### src/rtl/multicycle_control_pkg.sv
// Shared encodings for the multi-cycle MIPS sequencer: states, opcodes and datapath select codes.
// The JAL state exists only when MULTICYCLE_CONTROL_JAL_EN is defined.
package multicycle_control_pkg;

    typedef enum logic [3:0] {
        S_INIT,
        S_FETCH,
        S_DECODE,
        S_MEM_ADDR,
        S_MEM_READ,
        S_MEM_WB,
        S_MEM_WRITE,
        S_EXEC_R,
        S_EXEC_I,
        S_ALU_WB,
        S_BRANCH,
        S_JUMP
`ifdef MULTICYCLE_CONTROL_JAL_EN
        , S_JAL
`endif
    } state_t;

    // One-hot opcode class; jal is always reported, acceptance is decided by the FSM.
    typedef struct packed {
        logic r;
        logic alu_i;
        logic lw;
        logic sw;
        logic br;
        logic j;
        logic jal;
        logic illegal;
    } op_class_t;

    localparam logic [5:0] OP_RTYPE = 6'h00;
    localparam logic [5:0] OP_J     = 6'h02;
    localparam logic [5:0] OP_JAL   = 6'h03;
    localparam logic [5:0] OP_BEQ   = 6'h04;
    localparam logic [5:0] OP_BNE   = 6'h05;
    localparam logic [5:0] OP_ADDI  = 6'h08;
    localparam logic [5:0] OP_ANDI  = 6'h0c;
    localparam logic [5:0] OP_ORI   = 6'h0d;
    localparam logic [5:0] OP_LUI   = 6'h0f;
    localparam logic [5:0] OP_LW    = 6'h23;
    localparam logic [5:0] OP_SW    = 6'h2b;

    localparam logic [2:0] ALU_PCADD = 3'b000;
    localparam logic [2:0] ALU_ADDR  = 3'b010;
    localparam logic [2:0] ALU_SUB   = 3'b100;
    localparam logic [2:0] ALU_ADDI  = 3'b110;
    localparam logic [2:0] ALU_ANDI  = 3'b011;
    localparam logic [2:0] ALU_ORI   = 3'b101;
    localparam logic [2:0] ALU_LUI   = 3'b001;
    localparam logic [2:0] ALU_RTYPE = 3'b111;

    localparam logic [1:0] SRCB_REG    = 2'b00;
    localparam logic [1:0] SRCB_FOUR   = 2'b01;
    localparam logic [1:0] SRCB_IMM    = 2'b10;
    localparam logic [1:0] SRCB_IMM_SH = 2'b11;

    localparam logic [1:0] PCSRC_ALU    = 2'b00;
    localparam logic [1:0] PCSRC_ALUOUT = 2'b01;
    localparam logic [1:0] PCSRC_JUMP   = 2'b10;

    localparam logic [1:0] REGDST_RT = 2'b00;
    localparam logic [1:0] REGDST_RD = 2'b01;
    localparam logic [1:0] REGDST_RA = 2'b10;

    localparam logic [1:0] M2R_ALUOUT = 2'b00;
    localparam logic [1:0] M2R_MDR    = 2'b01;
    localparam logic [1:0] M2R_PC     = 2'b10;

    function automatic logic [2:0] alu_i_op(input logic [5:0] op);
        case (op)
            OP_ANDI: alu_i_op = ALU_ANDI;
            OP_ORI:  alu_i_op = ALU_ORI;
            OP_LUI:  alu_i_op = ALU_LUI;
            default: alu_i_op = ALU_ADDI;
        endcase
    endfunction

endpackage

### src/rtl/multicycle_control_opcode_class.sv
// Combinational opcode classifier shared by the sequencer's next-state and output logic.
// Independent of MULTICYCLE_CONTROL_JAL_EN: 0x03 is always flagged as jal.
module opcode_class
    import multicycle_control_pkg::*;
(
    input  logic [5:0] i_op,
    output logic [7:0] o_class
);

    op_class_t w_cls;

    always_comb begin
        w_cls = '0;
        case (i_op)
            OP_RTYPE:                         w_cls.r       = 1'b1;
            OP_ADDI, OP_ANDI, OP_ORI, OP_LUI: w_cls.alu_i   = 1'b1;
            OP_LW:                            w_cls.lw      = 1'b1;
            OP_SW:                            w_cls.sw      = 1'b1;
            OP_BEQ, OP_BNE:                   w_cls.br      = 1'b1;
            OP_J:                             w_cls.j       = 1'b1;
            OP_JAL:                           w_cls.jal     = 1'b1;
            default:                          w_cls.illegal = 1'b1;
        endcase
    end

    assign o_class = w_cls;

endmodule

### src/rtl/multicycle_control.sv
// Multi-cycle MIPS control sequencer with a mem_ready wait-state handshake.
// Define MULTICYCLE_CONTROL_JAL_EN to accept JAL (opcode 0x03); otherwise it decodes as illegal.
module multicycle_control
    import multicycle_control_pkg::*;
(
    input  logic       clk,
    input  logic       reset,
    input  logic [5:0] OP,
    input  logic       mem_ready,
    output logic       PCWrite,
    output logic       PCWriteCondEQ,
    output logic       PCWriteCondNE,
    output logic       IorD,
    output logic       MemRead,
    output logic       MemWrite,
    output logic       IRWrite,
    output logic [1:0] RegDst,
    output logic [1:0] MemtoReg,
    output logic       RegWrite,
    output logic       ALUSrcA,
    output logic [1:0] ALUSrcB,
    output logic [2:0] ALUOp,
    output logic [1:0] PCSource,
    output logic       instr_done,
    output logic       illegal_op
);

    state_t     r_state;
    logic [7:0] w_cls_bits;
    op_class_t  w_cls;
    logic       w_bad;

    opcode_class u_opcode_class (
        .i_op    (OP),
        .o_class (w_cls_bits)
    );

    assign w_cls = w_cls_bits;

`ifdef MULTICYCLE_CONTROL_JAL_EN
    assign w_bad = w_cls.illegal;
`else
    assign w_bad = w_cls.illegal | w_cls.jal;
`endif

    always_ff @(posedge clk or negedge reset) begin
        if (!reset) begin
            r_state <= S_INIT;
        end else begin
            case (r_state)
                S_INIT:      r_state <= S_FETCH;
                S_FETCH:     if (mem_ready) r_state <= S_DECODE;
                S_DECODE: begin
                    if (w_cls.r)                  r_state <= S_EXEC_R;
                    else if (w_cls.alu_i)         r_state <= S_EXEC_I;
                    else if (w_cls.lw | w_cls.sw) r_state <= S_MEM_ADDR;
                    else if (w_cls.br)            r_state <= S_BRANCH;
                    else if (w_cls.j)             r_state <= S_JUMP;
`ifdef MULTICYCLE_CONTROL_JAL_EN
                    else if (w_cls.jal)           r_state <= S_JAL;
`endif
                    else                          r_state <= S_FETCH;
                end
                S_EXEC_R, S_EXEC_I: r_state <= S_ALU_WB;
                S_MEM_ADDR:  r_state <= w_cls.lw ? S_MEM_READ : S_MEM_WRITE;
                S_MEM_READ:  if (mem_ready) r_state <= S_MEM_WB;
                S_MEM_WRITE: if (mem_ready) r_state <= S_FETCH;
                default:     r_state <= S_FETCH;
            endcase
        end
    end

    // Moore decode; only FETCH loads and MEM_WRITE completion look at mem_ready.
    always_comb begin
        PCWrite       = 1'b0;
        PCWriteCondEQ = 1'b0;
        PCWriteCondNE = 1'b0;
        IorD          = 1'b0;
        MemRead       = 1'b0;
        MemWrite      = 1'b0;
        IRWrite       = 1'b0;
        RegDst        = REGDST_RT;
        MemtoReg      = M2R_ALUOUT;
        RegWrite      = 1'b0;
        ALUSrcA       = 1'b0;
        ALUSrcB       = SRCB_REG;
        ALUOp         = ALU_PCADD;
        PCSource      = PCSRC_ALU;
        instr_done    = 1'b0;
        illegal_op    = 1'b0;
        case (r_state)
            S_FETCH: begin
                MemRead = 1'b1;
                ALUSrcB = SRCB_FOUR;
                IRWrite = mem_ready;
                PCWrite = mem_ready;
            end
            S_DECODE: begin
                ALUSrcB    = SRCB_IMM_SH;
                illegal_op = w_bad;
                instr_done = w_bad;
            end
            S_EXEC_R: begin
                ALUSrcA = 1'b1;
                ALUOp   = ALU_RTYPE;
            end
            S_EXEC_I: begin
                ALUSrcA = 1'b1;
                ALUSrcB = SRCB_IMM;
                ALUOp   = alu_i_op(OP);
            end
            S_ALU_WB: begin
                RegWrite   = 1'b1;
                RegDst     = w_cls.r ? REGDST_RD : REGDST_RT;
                instr_done = 1'b1;
            end
            S_MEM_ADDR: begin
                ALUSrcA = 1'b1;
                ALUSrcB = SRCB_IMM;
                ALUOp   = ALU_ADDR;
            end
            S_MEM_READ: begin
                MemRead = 1'b1;
                IorD    = 1'b1;
            end
            S_MEM_WB: begin
                RegWrite   = 1'b1;
                MemtoReg   = M2R_MDR;
                instr_done = 1'b1;
            end
            S_MEM_WRITE: begin
                MemWrite   = 1'b1;
                IorD       = 1'b1;
                instr_done = mem_ready;
            end
            S_BRANCH: begin
                ALUSrcA       = 1'b1;
                ALUOp         = ALU_SUB;
                PCSource      = PCSRC_ALUOUT;
                PCWriteCondEQ = (OP == OP_BEQ);
                PCWriteCondNE = (OP == OP_BNE);
                instr_done    = 1'b1;
            end
            S_JUMP: begin
                PCWrite    = 1'b1;
                PCSource   = PCSRC_JUMP;
                instr_done = 1'b1;
            end
`ifdef MULTICYCLE_CONTROL_JAL_EN
            S_JAL: begin
                PCWrite    = 1'b1;
                PCSource   = PCSRC_JUMP;
                RegWrite   = 1'b1;
                RegDst     = REGDST_RA;
                MemtoReg   = M2R_PC;
                instr_done = 1'b1;
            end
`endif
            default: ;
        endcase
    end

endmodule
### config.mk
export PLATFORM = asap7
export DESIGN_NAME = multicycle_control
export DESIGN_NICKNAME = d
export VERILOG_FILES = /design/src/rtl/multicycle_control_pkg.sv /design/src/rtl/multicycle_control_opcode_class.sv /design/src/rtl/multicycle_control.sv
export SDC_FILE = /design/constraint.sdc
export NUM_CORES = 1
export LEC_CHECK = 0
export BUFFER_PORTS_ARGS = -buffer_cell BUFx4_ASAP7_75t_R
export CORE_MARGIN = 1
export CORE_UTILIZATION = 30
export CORNER = BC
export CTS_CLUSTER_DIAMETER = 5
export CTS_CLUSTER_SIZE = 10
export DETAILED_ROUTE_END_ITERATION = 8
export GPL_ROUTABILITY_DRIVEN = 0
export PLACE_DENSITY = 0.59
export SYNTH_ARGS = -nofsm -noshare
export SYNTH_HDL_FRONTEND = slang
export SYNTH_HIERARCHICAL = 1
export SYNTH_MINIMUM_KEEP_SIZE = 0
export SYNTH_SLANG_ARGS = --single-unit
export TNS_END_PERCENT = 5
### constraint.sdc
# times in ps, capacitances in fF
create_clock -name clk -period 570 [get_ports clk]
set_input_delay 142.5 -clock clk [delete_from_list [all_inputs] [get_ports clk]]
set_output_delay 142.5 -clock clk [all_outputs]
set_load 1 [all_outputs]
==> results.rst, run 1 <==
.. list-table::
   :header-rows: 1

   * - Metric
     - Value
   * - Height of the die
     - 8.24 µm
   * - WL M2
     - approximately 110 µm
   * - Fillcell total
     - about 220
   * - Number of I/O port buffers
     - 28
   * - Initial detailed-routing violation count
     - 27
   * - Clock power frac
     - 0.059
   * - Antenna-violating nets left
     - 0
   * - Critical Path, Cell by Cell
     - BUFx4 -> INVx2 -> AO21x1 -> AO22x1 -> OR3x2 -> OA211x2 -> AO221x2 -> BUFx4
   * - Total Wirelength
     - roughly 270 µm
   * - Number of post-CTS setup repair buffers
     - 0
   * - Reg power frac
     - 0.199
   * - Synthesized instance count
     - between 100 and 150
   * - Number of vias per cell
     - 5.95
   * - Clock tree from TritonCTS
     - done
   * - Max Transition Viols Final
     - 0
   * - Slew of the pin with the lowest slew margin
     - just under 90 ps
   * - Routed wire per std cell
     - ~1.5 µm
   * - First-pass GRT wire length
     - around 450 µm
   * - Share of async-settable or async-resettable flops after synthesis
     - 1.00
   * - F_max
     - around 2.3 GHz
   * - Maximum net fanout on the critical path
     - 8
   * - Synth warn
     - 33
   * - Largest registers in the final layout
     - r_state (4)
   * - Combinational Power Share
     - 0.743
   * - Ports placed on the boundary
     - 31
   * - Minimum clock period after layout
     - approximately 440 ps
   * - Largest net degree at the start of global routing
     - 16
   * - Number of flip-flops in the largest register
     - 4
   * - Worst hold slack after final layout
     - 70.3 ps
   * - RR Startpoint
     - r_state[0]$_DFFE_PN0P_
   * - Sum of negative setup slack
     - 0 ps
   * - Number of distinct library cell variants in the gate-level netlist after synthesis
     - 31
   * - Type of the tightest min-delay check
     - flop to flop
   * - Skew final
     - just over 0.9 ps
   * - Cell internal power dissipation
     - roughly 110 µW
   * - Area enclosed by the die boundary
     - around 68 µm²
   * - Worst path max stage delay
     - 25 ps
   * - Antenna Diode Count
     - 0
   * - Normalized max-slew margin
     - 0.720
   * - Slowest cell on the critical path
     - AO221x2_ASAP7_75t_R
   * - Pwr dens
     - between 10000 and 15000 mW/mm²
   * - Proportion of total power due to net switching
     - 0.402
   * - Fin crit share
     - 0.767
   * - TritonCTS buffer count
     - 3
   * - Kind of cell with the highest combined delay on the critical path
     - compound AO/OA/AOI/OAI gates
   * - Remaining design rule violation count
     - 0
   * - Post-cts sizing count
     - 0
   * - Net Switching
     - 75.2 µW
   * - Routed wire length on M4
     - approximately 24 µm
   * - Clk root buf
     - BUFx2_ASAP7_75t_R
   * - Data arrival time of the critical path
     - 295 ps
   * - Count of hold-fix buffers inserted at cts
     - 0
   * - Endpoint of the worst hold path
     - r_state[2]$_DFFE_PN0P_
   * - Leakage power figure
     - 9.76 nW
   * - Critical Path Start
     - OP[3]
   * - Share of layout cells above drive strength 1
     - 0.486
   * - Data required time of the critical path
     - around 430 ps
   * - Placed wire-length estimate after detailed placement
     - about 220 µm
   * - Detail Route M3 WL
     - 129 µm
   * - Setup slack of the worst register-to-register path
     - 382 ps
   * - Number of rows created at floorplan
     - 22
   * - Critical path launch point type
     - primary input
   * - Most instantiated flip-flop cell in the synthesis netlist
     - DFFASRHQNx1_ASAP7_75t_R
   * - Setup repair after global routing missed its margin
     - false
   * - Total routing usage reported by global routing
     - 0.0510
   * - Worst path bufs/invs
     - 3
   * - Cell occurring most often along the worst timing path
     - BUFx4_ASAP7_75t_R
   * - Effective utilization at floorplan
     - 0.317
   * - Die width
     - 8.24 µm
   * - Launch instance of the worst min-delay path
     - r_state[3]$_DFFE_PN0P_
   * - Core region area
     - approximately 37 µm²
   * - Run status
     - completed
   * - Register with the highest flop count
     - r_state
   * - Clock insertion delay at the later pin of the skew report
     - around 25 ps
   * - Number of stages on the worst hold path
     - 1
   * - Highest ir drop seen on vdd
     - 1710 µV
   * - Critical Path Sink Type
     - primary output
   * - Flops & latches, synth
     - 4
   * - Max-cap viol count
     - 0
   * - Total grt overflow
     - 0
   * - Total number of clock tree sinks
     - 4
   * - Endpoint of the lowest-slack register-to-register path
     - r_state[1]$_DFFE_PN0P_
   * - Number of vias after detailed routing
     - 1106
   * - Synth area leader
     - DFFASRHQNx1_ASAP7_75t_R
   * - Worst-case reg-to-reg path depth
     - 4
   * - H-tree levels
     - 1
   * - Final #Nets
     - between 150 and 200
   * - Area Overhead vs Synth
     - 32.5%
   * - Sequential-to-total area share from yosys stat
     - 0.130
   * - CP Class
     - primary input to primary output
   * - Number of hold violations in the final report
     - 0
   * - Via count of the first global-routing pass
     - 1022
   * - Final Setup Violations
     - 0
   * - Avg Synthesized Cell Area
     - ~0.10 µm²
   * - Register clock-pin slew on the reported worst setup and hold paths
     - between 7 and 8 ps
   * - Initial DRT Pass Iterations
     - 4
   * - Main area contributors after synthesis
     - DFFASRHQNx1_ASAP7_75t_R, AND3x1_ASAP7_75t_R, AND2x2_ASAP7_75t_R
   * - Share of the synthesized area in the top cell type
     - 0.130
   * - Clock Tree Buf Depth
     - 2
   * - Netlist Area Pre-Place
     - roughly 12 µm²
[power by group through the flow]
stage               Combinational (mW)  Sequential, mW  Clock [mW]
finish                           0.139          0.0372      0.0110
global route                     0.145          0.0382      0.0116
CTS                              0.140          0.0370      0.0111
detailed placement               0.140          0.0372           0
global placement                 0.139          0.0371           0
floorplan                        0.112          0.0233           0
[worst max path at each step]
stage	cells after the start	slack, ps	endpoint
after CTS	8	133	instr_done
after detailed placement	8	133	instr_done
after global placement	8	134	instr_done
after global routing	8	131	instr_done
after floorplan	6	168	instr_done
final	8	133	instr_done
[final cells by class]
class | instances | area [µm²] | area share
tie cells | 6 | 0.262 | 0.0170
multi-input cells | 82 | 8.46 | 0.547
inverters | 19 | 0.875 | 0.0566
flip-flops and latches | 4 | 1.52 | 0.0980
repair buffers | 28 | 2.86 | 0.185
well taps | 44 | 1.28 | 0.0829
clock buffers | 3 | 0.219 | 0.0141
[Yosys cell counts (3+ instances only)]
| cell type | number |
|---|---|
| INVx1_ASAP7_75t_R | 16 |
| AND3x1_ASAP7_75t_R | 15 |
| AND2x2_ASAP7_75t_R | 9 |
| AO21x1_ASAP7_75t_R | 7 |
| NOR2x1_ASAP7_75t_R | 6 |
| OA21x2_ASAP7_75t_R | 6 |
| AND4x2_ASAP7_75t_R | 5 |
| NAND2x1_ASAP7_75t_R | 5 |
| DFFASRHQNx1_ASAP7_75t_R | 4 |
| OA211x2_ASAP7_75t_R | 4 |
| OR3x1_ASAP7_75t_R | 4 |
| AO32x1_ASAP7_75t_R | 3 |
| BUFx2_ASAP7_75t_R | 3 |
| BUFx6f_ASAP7_75t_R | 3 |
| INVx2_ASAP7_75t_R | 3 |
[stage by stage]
step	std cells	power [mW]	utilization	setup slack [ps]	instance area, µm²
floorplan	118	0.136	-	168	11.9
global placement	183	0.177	0.413	134	15.3
detailed placement	183	0.177	0.413	133	15.3
CTS	186	0.188	0.419	133	15.5
global route	186	0.195	0.419	131	15.5
finish	186	0.187	0.419	133	15.5
[kinds of logic (layout without fill, tap and decap cells)]
group,after synthesis,after routing,share of synthesized area
simple gates,52,52,0.419
compound gates,28,28,0.277
buf+inv,26,50,0.139
flops,4,4,0.130
other cells,2,6,0.00749
xor+xnor,2,2,0.0275
[layer usage]
layer	up-vias	global-route usage	part of all wire
M4	14	0.0123	0.088
M5	0	0.0180	0.040
M7	-	0	0
M2	566	0.116	0.40
M6	0	0	0
M3	73	0.101	0.47
M1	453	-	-
[placed cells by master (no fill, tap or decap), drive strengths merged, types with 2 or more instances in the layout]
| cell type | count |
|---|---|
| OA33 | 2 |
| AND3 | 15 |
| NOR2 | 6 |
| AND4 | 6 |
| INV | 19 |
| TIEHI | 4 |
| OA21 | 6 |
| OR3 | 5 |
| AO221 | 2 |
| AO32 | 3 |
| NAND2 | 5 |
| OR2 | 2 |
| BUF | 31 |
| TIELO | 2 |
| AND2 | 11 |
| AND5 | 2 |
| AO22 | 2 |
| OA211 | 4 |
| DFFASRHQN | 4 |
| AO21 | 7 |
(Power assumes the default switching activity.)
==> run 2: changes to the inputs <==
- ABC_AREA: unset -> 1
- PLACE_DENSITY: 0.59 -> 0.58
- clock period: 570 -> 440 ps (I/O delays scaled with it)
==> run 2 against run 1 <==
Compared with the run above:
- routed wire length increased by 7.7%
- non-clock buffer count unchanged
- setup slack worse by 39 ps
- via count up 3.7%
- register-to-register slack got worse by 130 ps
- synthesized cell count increased by 17%
- power rose by 46%
- combinational power is 54% higher
- global-route usage shrank 0.18 points
- cell count is 15% higher
- sequential power grew 23%
- largest power group unchanged
==> results.rst, run 2 <==
.. list-table::
   :header-rows: 1

   * - Metric
     - Value
   * - Run status
     - completed (unchanged)
   * - Core region area
     - 45.9 µm² (was 36.9 µm²)
   * - Antenna-violating nets left
     - 0 (unchanged)
   * - Total number of clock tree sinks
     - 4 (unchanged)
   * - Number of flip-flops in the largest register
     - 4 (unchanged)
   * - Routed wire per std cell
     - 1.38 µm (was 1.47 µm)
   * - Area Overhead vs Synth
     - 30.5% (was 32.5%)
   * - Setup repair after global routing missed its margin
     - false (unchanged)
   * - Total grt overflow
     - 0 (unchanged)
   * - Total Wirelength
     - 295 µm (was 274 µm)
   * - Sum of negative setup slack
     - 0 ps (unchanged)
   * - Synthesized instance count
     - 133 (was 114)
   * - Register clock-pin slew on the reported worst setup and hold paths
     - 7 ps (about the same)
   * - Remaining design rule violation count
     - 0 (unchanged)
   * - Pwr dens
     - 15000 mW/mm² (was 12100 mW/mm²)
   * - Leading post-synthesis cells by instance count
     - NOR2x1_ASAP7_75t_R, INVx1_ASAP7_75t_R, NAND2x1_ASAP7_75t_R, AOI21x1_ASAP7_75t_R, AND2x2_ASAP7_75t_R (was INVx1_ASAP7_75t_R, AND3x1_ASAP7_75t_R, AND2x2_ASAP7_75t_R, AO21x1_ASAP7_75t_R)
   * - Ports placed on the boundary
     - 31 (unchanged)
   * - Die width
     - 8.83 µm (was 8.24 µm)
   * - Clock tree from TritonCTS
     - done (unchanged)
   * - Leakage power figure
     - 11.0 nW (was 9.76 nW)
   * - Placed wire-length estimate after detailed placement
     - 266 µm (was 220 µm)
   * - Main area contributors after synthesis
     - NOR2x1_ASAP7_75t_R, DFFASRHQNx1_ASAP7_75t_R, NAND2x1_ASAP7_75t_R (was DFFASRHQNx1_ASAP7_75t_R, AND3x1_ASAP7_75t_R, AND2x2_ASAP7_75t_R)
   * - Via count of the first global-routing pass
     - 1141 (was 1022)
   * - Post-cts sizing count
     - 0 (unchanged)
   * - Minimum clock period after layout
     - approximately 350 ps
   * - Skew final
     - 1.15 ps (was 0.934 ps)
   * - Cell internal power dissipation
     - 132 µW (was 112 µW)
   * - Number of distinct library cell variants in the gate-level netlist after synthesis
     - 26 (was 31)
   * - Initial detailed-routing violation count
     - 0 (was 27)
   * - Type of the tightest min-delay check
     - flop to flop (unchanged)
   * - Share of layout cells above drive strength 1
     - 0.354 (was 0.486)
   * - Netlist Area Pre-Place
     - 14.0 µm² (was 11.7 µm²)
   * - Final cell utilization of the core
     - 0.398 (was 0.419)
   * - Net Switching
     - 142 µW (was 75.2 µW)
   * - Effective utilization at floorplan
     - 0.305 (was 0.317)
   * - Clock Tree Buf Depth
     - 2 (unchanged)
   * - Number of hold violations in the final report
     - 0 (unchanged)
   * - Fin crit share
     - 0.788
   * - H-tree levels
     - 1 (unchanged)
   * - Height of the die
     - 8.83 µm (was 8.24 µm)
   * - Share of the synthesized area in the top cell type
     - 0.175 (was 0.130)
   * - Largest registers in the final layout
     - r_state (4) (unchanged)
   * - Clock power frac
     - 0.052 (was 0.059)
   * - Number of stages on the worst hold path
     - 2 (was 1)
   * - Number of I/O port buffers
     - 28 (unchanged)
   * - Avg Synthesized Cell Area
     - 0.105 µm² (was 0.102 µm²)
   * - Slew of the pin with the lowest slew margin
     - 88.2 ps (was 89.5 ps)
   * - F_max
     - 2.88 GHz
   * - Synth warn
     - 33 (unchanged)
   * - Sequential-to-total area share from yosys stat
     - 0.108 (was 0.130)
   * - Share of async-settable or async-resettable flops after synthesis
     - 1.00 (unchanged)
   * - TritonCTS buffer count
     - 3 (unchanged)
   * - Most frequent cell after synthesis
     - NOR2x1_ASAP7_75t_R (was INVx1_ASAP7_75t_R)
   * - First-pass GRT wire length
     - 499 µm (was 453 µm)
   * - Normalized max-slew margin
     - 0.724 (was 0.720)
   * - CP Class
     - primary input to primary output (unchanged)
   * - Highest ir drop seen on vdd
     - 1800 µV (was 1710 µV)
   * - Max-cap viol count
     - 0 (unchanged)
   * - Setup WS pre-CTS
     - 94.3 ps (was 133 ps)
   * - Final Setup Violations
     - 0 (unchanged)
   * - Max Transition Viols Final
     - 0 (unchanged)
   * - Largest net degree at the start of global routing
     - 9 (was 16)
   * - Register with the highest flop count
     - r_state (unchanged)
   * - Clock insertion delay at the later pin of the skew report
     - 25 ps (about the same)
   * - Number of rows created at floorplan
     - 25 (was 22)
   * - Synth area leader
     - NOR2x1_ASAP7_75t_R (was DFFASRHQNx1_ASAP7_75t_R)
   * - Count of hold-fix buffers inserted at cts
     - 0 (unchanged)
   * - Reg power frac
     - 0.167 (was 0.199)
   * - Number of vias after detailed routing
     - 1147 (was 1106)
   * - Initial DRT Pass Iterations
     - 1 (was 4)
   * - Number of vias per cell
     - 5.36 (was 5.95)
   * - Flops & latches, synth
     - 4 (unchanged)
   * - Maximum net fanout on the critical path
     - 6 (was 8)
   * - Worst-case reg-to-reg path depth
     - 6 (was 4)
   * - Antenna Diode Count
     - 0 (unchanged)
   * - Proportion of total power due to net switching
     - 0.517 (was 0.402)
   * - Clk root buf
     - BUFx2_ASAP7_75t_R (unchanged)
   * - Setup slack after layout
     - 93.2 ps (was 133 ps)
   * - Total routing usage reported by global routing
     - 0.0491 (was 0.0510)
   * - Critical path launch point type
     - primary input (unchanged)
   * - Data required time of the critical path
     - 330 ps (was 428 ps)
   * - Combinational Power Share
     - 0.781 (was 0.743)
   * - Number of post-CTS setup repair buffers
     - 0 (unchanged)
   * - Final #Nets
     - 175 (was 153)
   * - Data arrival time of the critical path
     - 237 ps (was 295 ps)
   * - Area enclosed by the die boundary
     - 78.0 µm² (was 67.9 µm²)
   * - Critical Path Sink Type
     - primary output (unchanged)
   * - Most instantiated flip-flop cell in the synthesis netlist
     - DFFASRHQNx1_ASAP7_75t_R (unchanged)
   * - Highest-count cells in the layout ignoring fill and taps
     - NOR2x1_ASAP7_75t_R, BUFx4_ASAP7_75t_R, INVx1_ASAP7_75t_R, NAND2x1_ASAP7_75t_R, AOI21x1_ASAP7_75t_R (was BUFx4_ASAP7_75t_R, INVx1_ASAP7_75t_R, AND3x1_ASAP7_75t_R, AND2x2_ASAP7_75t_R, AO21x1_ASAP7_75t_R)
==> run 2: cell types whose count changed after synthesis, sizes merged, moves of 4 or more <==
cell,previous run,this run
NOR2,6,33
NAND2,5,23
AND3,15,5
AOI21,0,9
AND4,6,0
OA21,6,1
OAI21,1,6
OR3,5,0
NAND3,0,4
OA211,4,0
==> run 2: kinds of logic (layout without fill, tap and decap cells) <==
family | Yosys count | in the layout | synth area share
flip-flops | 4 | 4 | 0.108
other | 2 | 6 | 0.00625
buffers and inverters | 26 | 53 | 0.110
AND/OR/NAND/NOR | 78 | 78 | 0.589
AO/OA/AOI/OAI | 23 | 23 | 0.186
==> run 2: final timing paths <==
| kind | slack [ps] | startpoint | end |
|---|---|---|---|
| worst min-delay path | 71 | r_state[2]$_DFFE_PN0P_ | r_state[0]$_DFFE_PN0P_ |
| worst max register to register | 251 | r_state[0]$_DFFE_PN0P_ | r_state[1]$_DFFE_PN0P_ |
| worst max-delay path | 93 | OP[2] | instr_done |
| min in group asynchronous | 81 | reset | r_state[2]$_DFFE_PN0P_ |
| worst min register to register | 71 | r_state[2]$_DFFE_PN0P_ | r_state[0]$_DFFE_PN0P_ |
| max in group asynchronous | 347 | reset | r_state[3]$_DFFE_PN0P_ |
==> run 2: metal layers <==
layer,part of all wire,global-route usage,routed length [µm]
M2,0.37,0.0997,109
M3,0.51,0.106,149
M4,0.075,0.0133,22
M5,0.044,0.0179,13
M6,0,0,0
M7,0,0,0
==> run 2: metrics by stage <==
| step | total power, mW | hold slack (ps) | instances | area [µm²] |
|---|---|---|---|---|
| 2_1_floorplan | 0.201 | 58.1 | 137 | 14.2 |
| 3_3_place_gp | 0.261 | 70.9 | 211 | 18.1 |
| 3_5_place_dp | 0.262 | 70.9 | 211 | 18.1 |
| 4_1_cts | 0.276 | 71.4 | 214 | 18.3 |
| 5_1_grt | 0.286 | 73.6 | 214 | 18.3 |
| 6_report | 0.274 | 70.5 | 214 | 18.3 |
==> run 2: cell type report <==
| class | count | area [µm²] |
|---|---|---|
| repair buffers | 28 | 2.86 |
| inverters | 22 | 1.11 |
| multi-input cells | 101 | 10.8 |
| flip-flops and latches | 4 | 1.52 |
| well taps | 50 | 1.46 |
| clock buffers | 3 | 0.219 |
| fillers | 263 | 27.7 |
| tie cells | 6 | 0.262 |
==> run 2: power groups by stage <==
stage	Sequential (mW)	Clock [mW]	Combinational (mW)
after global routing	0.0466	0.0150	0.225
after global placement	0.0462	0	0.215
after floorplan	0.0326	0	0.168
final	0.0458	0.0142	0.214
after detailed placement	0.0462	0	0.216
after CTS	0.0460	0.0142	0.216
==> run 2: worst max-delay path: stages <==
cell,delay (ps)
BUFx4_ASAP7_75t_R,20
NOR2x1_ASAP7_75t_R,12
NAND3x1_ASAP7_75t_R,24
NAND2x2_ASAP7_75t_R,12
NOR3x2_ASAP7_75t_R,9
OAI21x1_ASAP7_75t_R,11
NAND3x1_ASAP7_75t_R,16
BUFx4_ASAP7_75t_R,20
==> run 3: changes to the inputs <==
- clock period: 440 -> 350 ps (I/O delays scaled with it)
==> run 3 against run 2 <==
Compared with the run above:
- design area stayed put
- hold slack worse by 11 ps
- clock skew is 0.071 ps lower
- flip-flop and latch count stayed put
- clock power is 25% higher
- register-to-register slack worse by 90 ps
- critical path depth stayed put
- non-clock buffer count stayed put
- largest cell class unchanged
- highest routed layer unchanged
==> results.rst, run 3 (synthesized netlist as in run 2, its figures left out) <==
.. list-table::
   :header-rows: 1

   * - Metric
     - Value
   * - Number of rows created at floorplan
     - 25 (unchanged)
   * - Die width
     - 8.83 µm (unchanged)
   * - Highest ir drop seen on vdd
     - 2000 µV (was 1800 µV)
   * - Number of vias after detailed routing
     - 1081 (was 1147)
   * - Type of the tightest min-delay check
     - primary input to async pin (was flop to flop)
   * - H-tree levels
     - 1 (unchanged)
   * - Register clock-pin slew on the reported worst setup and hold paths
     - 7 ps (about the same)
   * - Number of hold violations in the final report
     - 0 (unchanged)
   * - Maximum net fanout on the critical path
     - 6 (unchanged)
   * - Largest net degree at the start of global routing
     - 9 (unchanged)
   * - TritonCTS buffer count
     - 3 (unchanged)
   * - Clock Tree Buf Depth
     - 2 (unchanged)
   * - Core region area
     - 45.9 µm² (unchanged)
   * - Ports placed on the boundary
     - 31 (unchanged)
   * - Clock tree from TritonCTS
     - done (unchanged)
   * - Max-cap viol count
     - 0 (unchanged)
   * - Routed wire length on M4
     - 19 µm (was 22 µm)
   * - Run status
     - completed (unchanged)
   * - Antenna Diode Count
     - 0 (unchanged)
   * - Number of post-CTS setup repair buffers
     - 0 (unchanged)
   * - Number of vias per cell
     - 5.05 (was 5.36)
   * - Antenna-violating nets left
     - 0 (unchanged)
   * - Max Transition Viols Final
     - 0 (unchanged)
   * - Count of hold-fix buffers inserted at cts
     - 0 (unchanged)
   * - Register with the highest flop count
     - r_state (unchanged)
   * - Clk root buf
     - BUFx2_ASAP7_75t_R (unchanged)
   * - Pwr dens
     - 18800 mW/mm² (was 15000 mW/mm²)
   * - Total grt overflow
     - 0 (unchanged)
   * - CP Class
     - primary input to primary output (unchanged)
   * - Critical Path Start
     - OP[0] (was OP[2])
   * - Slew of the pin with the lowest slew margin
     - 87.7 ps (was 88.2 ps)
   * - Setup repair after global routing missed its margin
     - false (unchanged)
   * - Data required time of the critical path
     - 263 ps (was 330 ps)
   * - WL M2
     - 103 µm (was 109 µm)
   * - Area Overhead vs Synth
     - 30.5% (unchanged)
   * - Critical Path Sink Type
     - primary output (unchanged)
   * - F_max
     - ~3.3 GHz
   * - Total routing usage reported by global routing
     - 0.0499 (was 0.0491)
   * - Minimum clock period after layout
     - 300 ps
   * - First-pass GRT wire length
     - 508 µm (was 499 µm)
   * - Skew final
     - 1.08 ps (was 1.15 ps)
   * - Data arrival time of the critical path
     - 213 ps (was 237 ps)
   * - Initial detailed-routing violation count
     - 11 (was 0)
   * - Detail Route M3 WL
     - 150 µm (was 149 µm)
   * - Sum of negative setup slack
     - 0 ps (unchanged)
   * - Post-cts sizing count
     - 0 (unchanged)
   * - Fillcell total
     - 260 (was 263)
   * - Number of I/O port buffers
     - 28 (unchanged)
   * - Height of the die
     - 8.83 µm (unchanged)
   * - Final #Nets
     - 175 (unchanged)
   * - Critical path launch point type
     - primary input (unchanged)
   * - Share of layout cells above drive strength 1
     - 0.354 (unchanged)
   * - Highest-count cells in the layout ignoring fill and taps
     - NOR2x1_ASAP7_75t_R, BUFx4_ASAP7_75t_R, INVx1_ASAP7_75t_R, NAND2x1_ASAP7_75t_R, AOI21x1_ASAP7_75t_R (unchanged)
   * - Effective utilization at floorplan
     - 0.305 (unchanged)
   * - Final Setup Violations
     - 0 (unchanged)
   * - Number of flip-flops in the largest register
     - 4 (unchanged)
   * - Largest registers in the final layout
     - r_state (4) (unchanged)
   * - Area enclosed by the die boundary
     - 78.0 µm² (unchanged)
   * - Placed wire-length estimate after detailed placement
     - 267 µm (was 266 µm)
   * - RR Startpoint
     - r_state[0]$_DFFE_PN0P_ (unchanged)
   * - Initial DRT Pass Iterations
     - 2 (was 1)
   * - Fin crit share
     - 0.858
   * - Leakage power figure
     - 11.0 nW (unchanged)
   * - Total number of clock tree sinks
     - 4 (unchanged)
   * - Clock insertion delay at the later pin of the skew report
     - 25 ps (about the same)
   * - Normalized max-slew margin
     - 0.726 (was 0.724)
   * - Remaining design rule violation count
     - 0 (unchanged)
   * - Total Wirelength
     - 287 µm (was 295 µm)
   * - Via count of the first global-routing pass
     - 1170 (was 1141)
   * - Routed wire per std cell
     - 1.34 µm (was 1.38 µm)
   * - Final cell utilization of the core
     - 0.398 (unchanged)
[run 3: cell counts in the layout (fill, tap and decap cells not counted)]
No cell type changed its count.
[run 3: critical path, stage by stage]
cell and delay (ps):
BUFx4_ASAP7_75t_R 21, AND2x4_ASAP7_75t_R 17, NAND3x1_ASAP7_75t_R 18, NAND2x2_ASAP7_75t_R 12
NOR3x2_ASAP7_75t_R 9, OAI21x1_ASAP7_75t_R 10, NAND3x1_ASAP7_75t_R 16, BUFx4_ASAP7_75t_R 20
[run 3: metrics by stage]
stage / area, µm² / instances / hold WS, ps / setup slack (ps) / power [mW]
floorplan: 14.2 / 137 / 58.1 / 98.9 / 0.253
finish: 18.3 / 214 / 59.0 / 49.8 / 0.343
detailed placement: 18.1 / 211 / 71.1 / 48.8 / 0.330
global route: 18.3 / 214 / 58.2 / 42.8 / 0.361
global placement: 18.1 / 211 / 70.9 / 50.4 / 0.328
CTS: 18.3 / 214 / 58.9 / 48.8 / 0.348
[run 3: power by group]
group          internal [mW]  switching, mW
combinational          0.125          0.143
sequential            0.0297         0.0274
clock                 0.0113        0.00657
total                  0.166          0.177
[run 3: path summary, 6_finish.rpt]
check,cells past startpoint,endpoint,slack (ps)
hold / removal,1,r_state[2]$_DFFE_PN0P_,59
hold reg to reg,2,r_state[0]$_DFFE_PN0P_,71
setup reg to reg,6,r_state[1]$_DFFE_PN0P_,161
min in group clk,2,r_state[0]$_DFFE_PN0P_,71
max in group asynchronous,1,r_state[3]$_DFFE_PN0P_,280
setup / recovery,8,instr_done,50
[run 3: layer usage]
metal  global-route usage  vias up  part of all wire
M1                      -      465                 -
M2                 0.0983      558              0.36
M3                  0.108       44              0.52
M4                 0.0149       14             0.066
M5                 0.0184        0             0.045
M6                      0        0                 0
M7                      0        -                 0
[run 3: cell type report]
type                    count  area, µm²  share of cell area
inverters                  22       1.11              0.0607
clock buffers               3      0.219              0.0120
multi-input cells         101       10.8               0.594
well taps                  50       1.46              0.0798
tie cells                   6      0.262              0.0144
repair buffers             28       2.86               0.156
flip-flops and latches      4       1.52              0.0830
